## config.mk

```make
export PLATFORM = asap7
export DESIGN_NAME = wb_regfile
export DESIGN_NICKNAME = d
export VERILOG_FILES = /design/src/rtl/wb_regfile.sv
export SDC_FILE = /design/constraint.sdc
export NUM_CORES = 2
export LEC_CHECK = 0
export BUFFER_PORTS_ARGS = -buffer_cell BUFx2_ASAP7_75t_R
export CAP_MARGIN = 20
export CORE_ASPECT_RATIO = 0.75
export CORE_MARGIN = 1.2
export CORE_UTILIZATION = 35
export CORNER = BC
export DETAILED_ROUTE_END_ITERATION = 10
export SLEW_MARGIN = 10
export SYNTH_ARGS = -nofsm -noshare
export SYNTH_HDL_FRONTEND = slang
export SYNTH_SLANG_ARGS = --single-unit
```

## constraint.sdc

```tcl
# times in ps, capacitances in fF
create_clock -name clk -period 590 [get_ports clk]
set_input_delay 88.5 -clock clk [delete_from_list [all_inputs] [get_ports clk]]
set_output_delay 88.5 -clock clk [all_outputs]
set_load 2 [all_outputs]
```

## src/rtl/wb_regfile.sv

```systemverilog
// Writeback-side architectural register file: one commit port, two bypassed
// combinational read ports, and a per-register pending scoreboard for decode stalls.
module wb_regfile #(
  parameter int unsigned DATA_W = 32,
  parameter int unsigned ADDR_W = 5
) (
  input  logic                   clk,
  input  logic                   rst,
  input  logic                   RegWrite,
  input  logic [ADDR_W-1:0]      wb_addr,
  input  logic [DATA_W-1:0]      wb_data,
  input  logic [ADDR_W-1:0]      rs_addr,
  input  logic [ADDR_W-1:0]      rt_addr,
  output logic [DATA_W-1:0]      rs_data,
  output logic [DATA_W-1:0]      rt_data,
  input  logic                   issue_valid,
  input  logic                   issue_wr,
  input  logic [ADDR_W-1:0]      issue_dest,
  output logic                   stall,
  output logic [(2**ADDR_W)-1:0] pending
);

  localparam int unsigned NREG = 2**ADDR_W;

  logic [DATA_W-1:0] r_regs [NREG];
  logic [NREG-1:0]   r_pending;
  logic [NREG-1:0]   w_pending_nxt;
  logic              w_wb_en;
  logic              w_iss_en;
  logic              w_rs_byp;
  logic              w_rt_byp;

  // Writeback is masked during reset so the read ports and stall read 0 throughout.
  assign w_wb_en  = RegWrite && rst && (wb_addr != '0);
  assign w_iss_en = issue_valid && issue_wr && (issue_dest != '0);
  assign w_rs_byp = w_wb_en && (wb_addr == rs_addr);
  assign w_rt_byp = w_wb_en && (wb_addr == rt_addr);

  always_ff @(posedge clk or negedge rst) begin
    if (!rst) begin
      for (int unsigned i = 0; i < NREG; i++) begin
        r_regs[i] <= '0;
      end
    end else if (w_wb_en) begin
      r_regs[wb_addr] <= wb_data;
    end
  end

  // Clear first, then set: a newer issuing producer keeps ownership of the register.
  always_comb begin
    w_pending_nxt = r_pending;
    if (w_wb_en) begin
      w_pending_nxt[wb_addr] = 1'b0;
    end
    if (w_iss_en) begin
      w_pending_nxt[issue_dest] = 1'b1;
    end
    w_pending_nxt[0] = 1'b0;
  end

  always_ff @(posedge clk or negedge rst) begin
    if (!rst) begin
      r_pending <= '0;
    end else begin
      r_pending <= w_pending_nxt;
    end
  end

  always_comb begin
    rs_data = '0;
    rt_data = '0;
    if (rs_addr != '0) begin
      rs_data = w_rs_byp ? wb_data : r_regs[rs_addr];
    end
    if (rt_addr != '0) begin
      rt_data = w_rt_byp ? wb_data : r_regs[rt_addr];
    end
  end

  // A same-cycle writeback resolves the hazard through the bypass.
  assign stall   = (r_pending[rs_addr] && !w_rs_byp) || (r_pending[rt_addr] && !w_rt_byp);
  assign pending = r_pending;

endmodule

```

==> flow_summary.toml <==
[run_status]
status = "completed"

[layout]
drive_gt1_frac = 0.2078
final_common_cell = "AO21x1"
layout_common_cells = "AO21x1, NOR2x1, DFFASRHQNx1, TIEHIx1, NAND2x1"
fin_nets = 8161
fin_area_um2 = 1020
fillCellCount = 12920
diodes = 0
area_growth_pct = 6.815
final_cells = 8644

[route]
ant_nets = 0
drt_iter0_markers = 2600
wl_mm = 32.31
dr_total_vias = 77640
drcViolationCount = 0
avgRoutedWirePerCell_um = 3.738
dr.pass1.iters = 5
via_per_inst = 8.982

[setup_path]
worstPathRequired_ps = 501
cp_top_family = "simple AND/OR/NAND/NOR gates"
cp-end-kind = "output pin"
crit_buf_inv = 4
cpPeakStageDelay_ps = 67
criticalPathCategory = "input pin to output pin"
r2r_end = "pending[23]"
reg2reg_from = "pending[23]"
crit_path_max_fanout = 57
cp_slowest_cell = "AND3x1"
r2r_slack_ps = 493
r2r_cells = 2
startpoint_type = "input pin"
critPathArrivalTime_ps = 453
path_cells = "BUFx8, AND3x1, INVx1, NOR3x1, BUFx6f, OR4x1, OA22x2, BUFx2"

[timing]
finalMaxSlewViolations = 0
final-setup-viol-count = 0
finalCritPeriodShare = 0.9174
max_clock_freq_ghz = 1.848
whs_ps = 24.38
hold_viol_final = 0
worstMarginPinSlew_ps = 282.6
fin_crit_ps = 541.2
slew_headroom = 0.1169
rsz0062_at_grt = "false"
fin_tns_setup_ps = 0
fin_worst_skew_ps = 0

[synth]
synth_compound_area_frac = 0.2632
yosysTopAreaCellShare = 0.4063
synth_seq_area_share = 0.4063
synthesis.area_um2 = 954.5
yosys-top-cells-area = "DFFASRHQNx1, OA211x2, AO21x1, NOR2x1, NAND2x1"
synthCells = 7435
synth_ff_type = "DFFASRHQNx1"
yosys.area_share.simple = 0.2411
yosysTopAreaCell = "DFFASRHQNx1"
synth_cell_types = 38
yosys_warnings = 1
synth_area_per_cell_um2 = 0.1284
ys_ff_latch = 1023
synth_comb_area_leader = "compound AO/OA/AOI/OAI gates"
async_flop_share = 1.000
synth_xor_area_frac = 0.001680
synthAdderAreaFrac = 0

[clocking]
cts_resized = 0
cts_tree = "built"
clock_latency_ps = 84
path_clk_slew_ps = 19
htree_levels = 2
cts_made_buffers = 52
clock_tree.root_cell = "BUFx16f"
cts.repair_timing.setup_buffer_count = 0
clockBufferDepth = 3
ctsHoldBuffers = 0
cts_sinks = 1023

[floorplanning]
start_util = 0.3537
fp.dieW_um = 62.70
die-area_um2 = 2986
ioPinCount = 154
rows = 166
core_um2 = 2699
die_h_um = 47.62

[place]
place_area_um2 = 990.5
dp_cells = 8550
dp_hpwl_mm = 19.60
gp_congestion = 0.5944
numPortBuffers = 152

[global_route]
grt_max_degree = 121
grtUsageTotal = 0.1244
gr-total-overflow = 0
first_global_vias = 63070
grt_pass1_wl_mm = 44.22

[power_and_ir_drop]
leakage_nw = 531.0
power_mw = 8.624
p_per_area_nw_per_um2 = 8459
vdd.ir_drop.worst_mv = 5.134

[min_path]
hold_class = "input pin to async pin"

[job]
drv_cap = 0
==> area by class of cell <==
| type | count | area, µm² | area share |
|---|---|---|---|
| Tie cell | 1024 | 44.79 | 0.04393 |
| Sequential cell | 1023 | 387.8 | 0.3804 |
| Timing Repair Buffer | 337 | 31.22 | 0.03062 |
| Inverter | 650 | 28.58 | 0.02803 |
| Clock inverter | 11 | 1.429 | 0.001401 |
| Clock buffer | 83 | 27.61 | 0.02709 |
| Tap cell | 500 | 14.58 | 0.01430 |
| Multi-Input combinational cell | 5016 | 483.5 | 0.4742 |
==> cells in the mapped netlist (2+ instances only) <==
cell type / instances
OR4x1: 29
XNOR2x2: 7
AND4x1: 5
BUFx3: 28
INVx1: 648
OAI21x1: 7
NOR2x1: 1034
BUFx6f: 5
NAND2x1: 983
AO32x1: 18
AO33x2: 39
XOR2x2: 3
OA31x2: 7
BUFx2: 708
OA221x2: 16
OR2x2: 20
AO21x1: 1110
AND2x2: 65
INVx2: 2
OA211x2: 837
OA33x2: 19
AO31x2: 2
AO221x1: 74
AOI221x1: 2
BUFx4f: 3
OR3x1: 320
OA22x2: 18
AND5x1: 3
DFFASRHQNx1: 1023
OAI22x1: 25
OR5x1: 5
OA21x2: 208
AND3x1: 153
AOI22x1: 5
==> registers in the layout, summed over array words and instances (netlist names) <==
| register | count |
|---|---|
| r_regs | 992 |
| pending | 31 |
==> worst register-to-register path, stage delays in order (launching register included) <==
cell and delay (ps):
DFFASRHQNx1 54, INVx1 16, AO21x1 15
==> logic make-up after synthesis <==
kind of cell           count (synthesis)
buffers and inverters               1394
XOR/XNOR                              10
flip-flops                          1023
AO/OA/AOI/OAI                       2387
other                                  2
AND/OR/NAND/NOR                     2619
==> metal layers <==
metal | vias to the layer above | wire, µm | global-route usage
M7 | - | 6 | 0.0002214
M6 | 2 | 12 | 0.00008281
M5 | 17 | 920 | 0.02179
M4 | 586 | 5501 | 0.05393
M3 | 7444 | 14530 | 0.2344
M2 | 44090 | 11340 | 0.3019
M1 | 25510 | - | -
==> per-stage QoR <==
stage	worst slack, ps	utilization
after floorplan	224.5	-
after global routing	44.26	0.3778
final	48.76	0.3778
after detailed placement	81.80	0.3670
after global placement	87.32	0.3670
after CTS	82.16	0.3778
==> report_power, final <==
| part | internal [mW] | switching (mW) | leakage, nW | total [mW] |
|---|---|---|---|---|
| Combinational | 1.35 | 1.17 | 374 | 2.52 |
| Sequential | 3.14 | 0.577 | 128 | 3.72 |
| Clock | 1.40 | 0.980 | 28.8 | 2.38 |
| Total | 5.89 | 2.73 | 531 | 8.62 |
==> worst max path at each step <==
| stage | start | end | slack, ps | cells past startpoint |
|---|---|---|---|---|
| floorplan | rt_addr[0] | rt_data[14] | 224 | 10 |
| global placement | rt_addr[1] | rt_data[5] | 87 | 10 |
| detailed placement | rst | rs_data[16] | 82 | 8 |
| CTS | rst | rs_data[16] | 82 | 8 |
| global route | rst | rs_data[16] | 44 | 8 |
| finish | rst | rs_data[2] | 49 | 8 |
(Power assumes the default switching activity.)
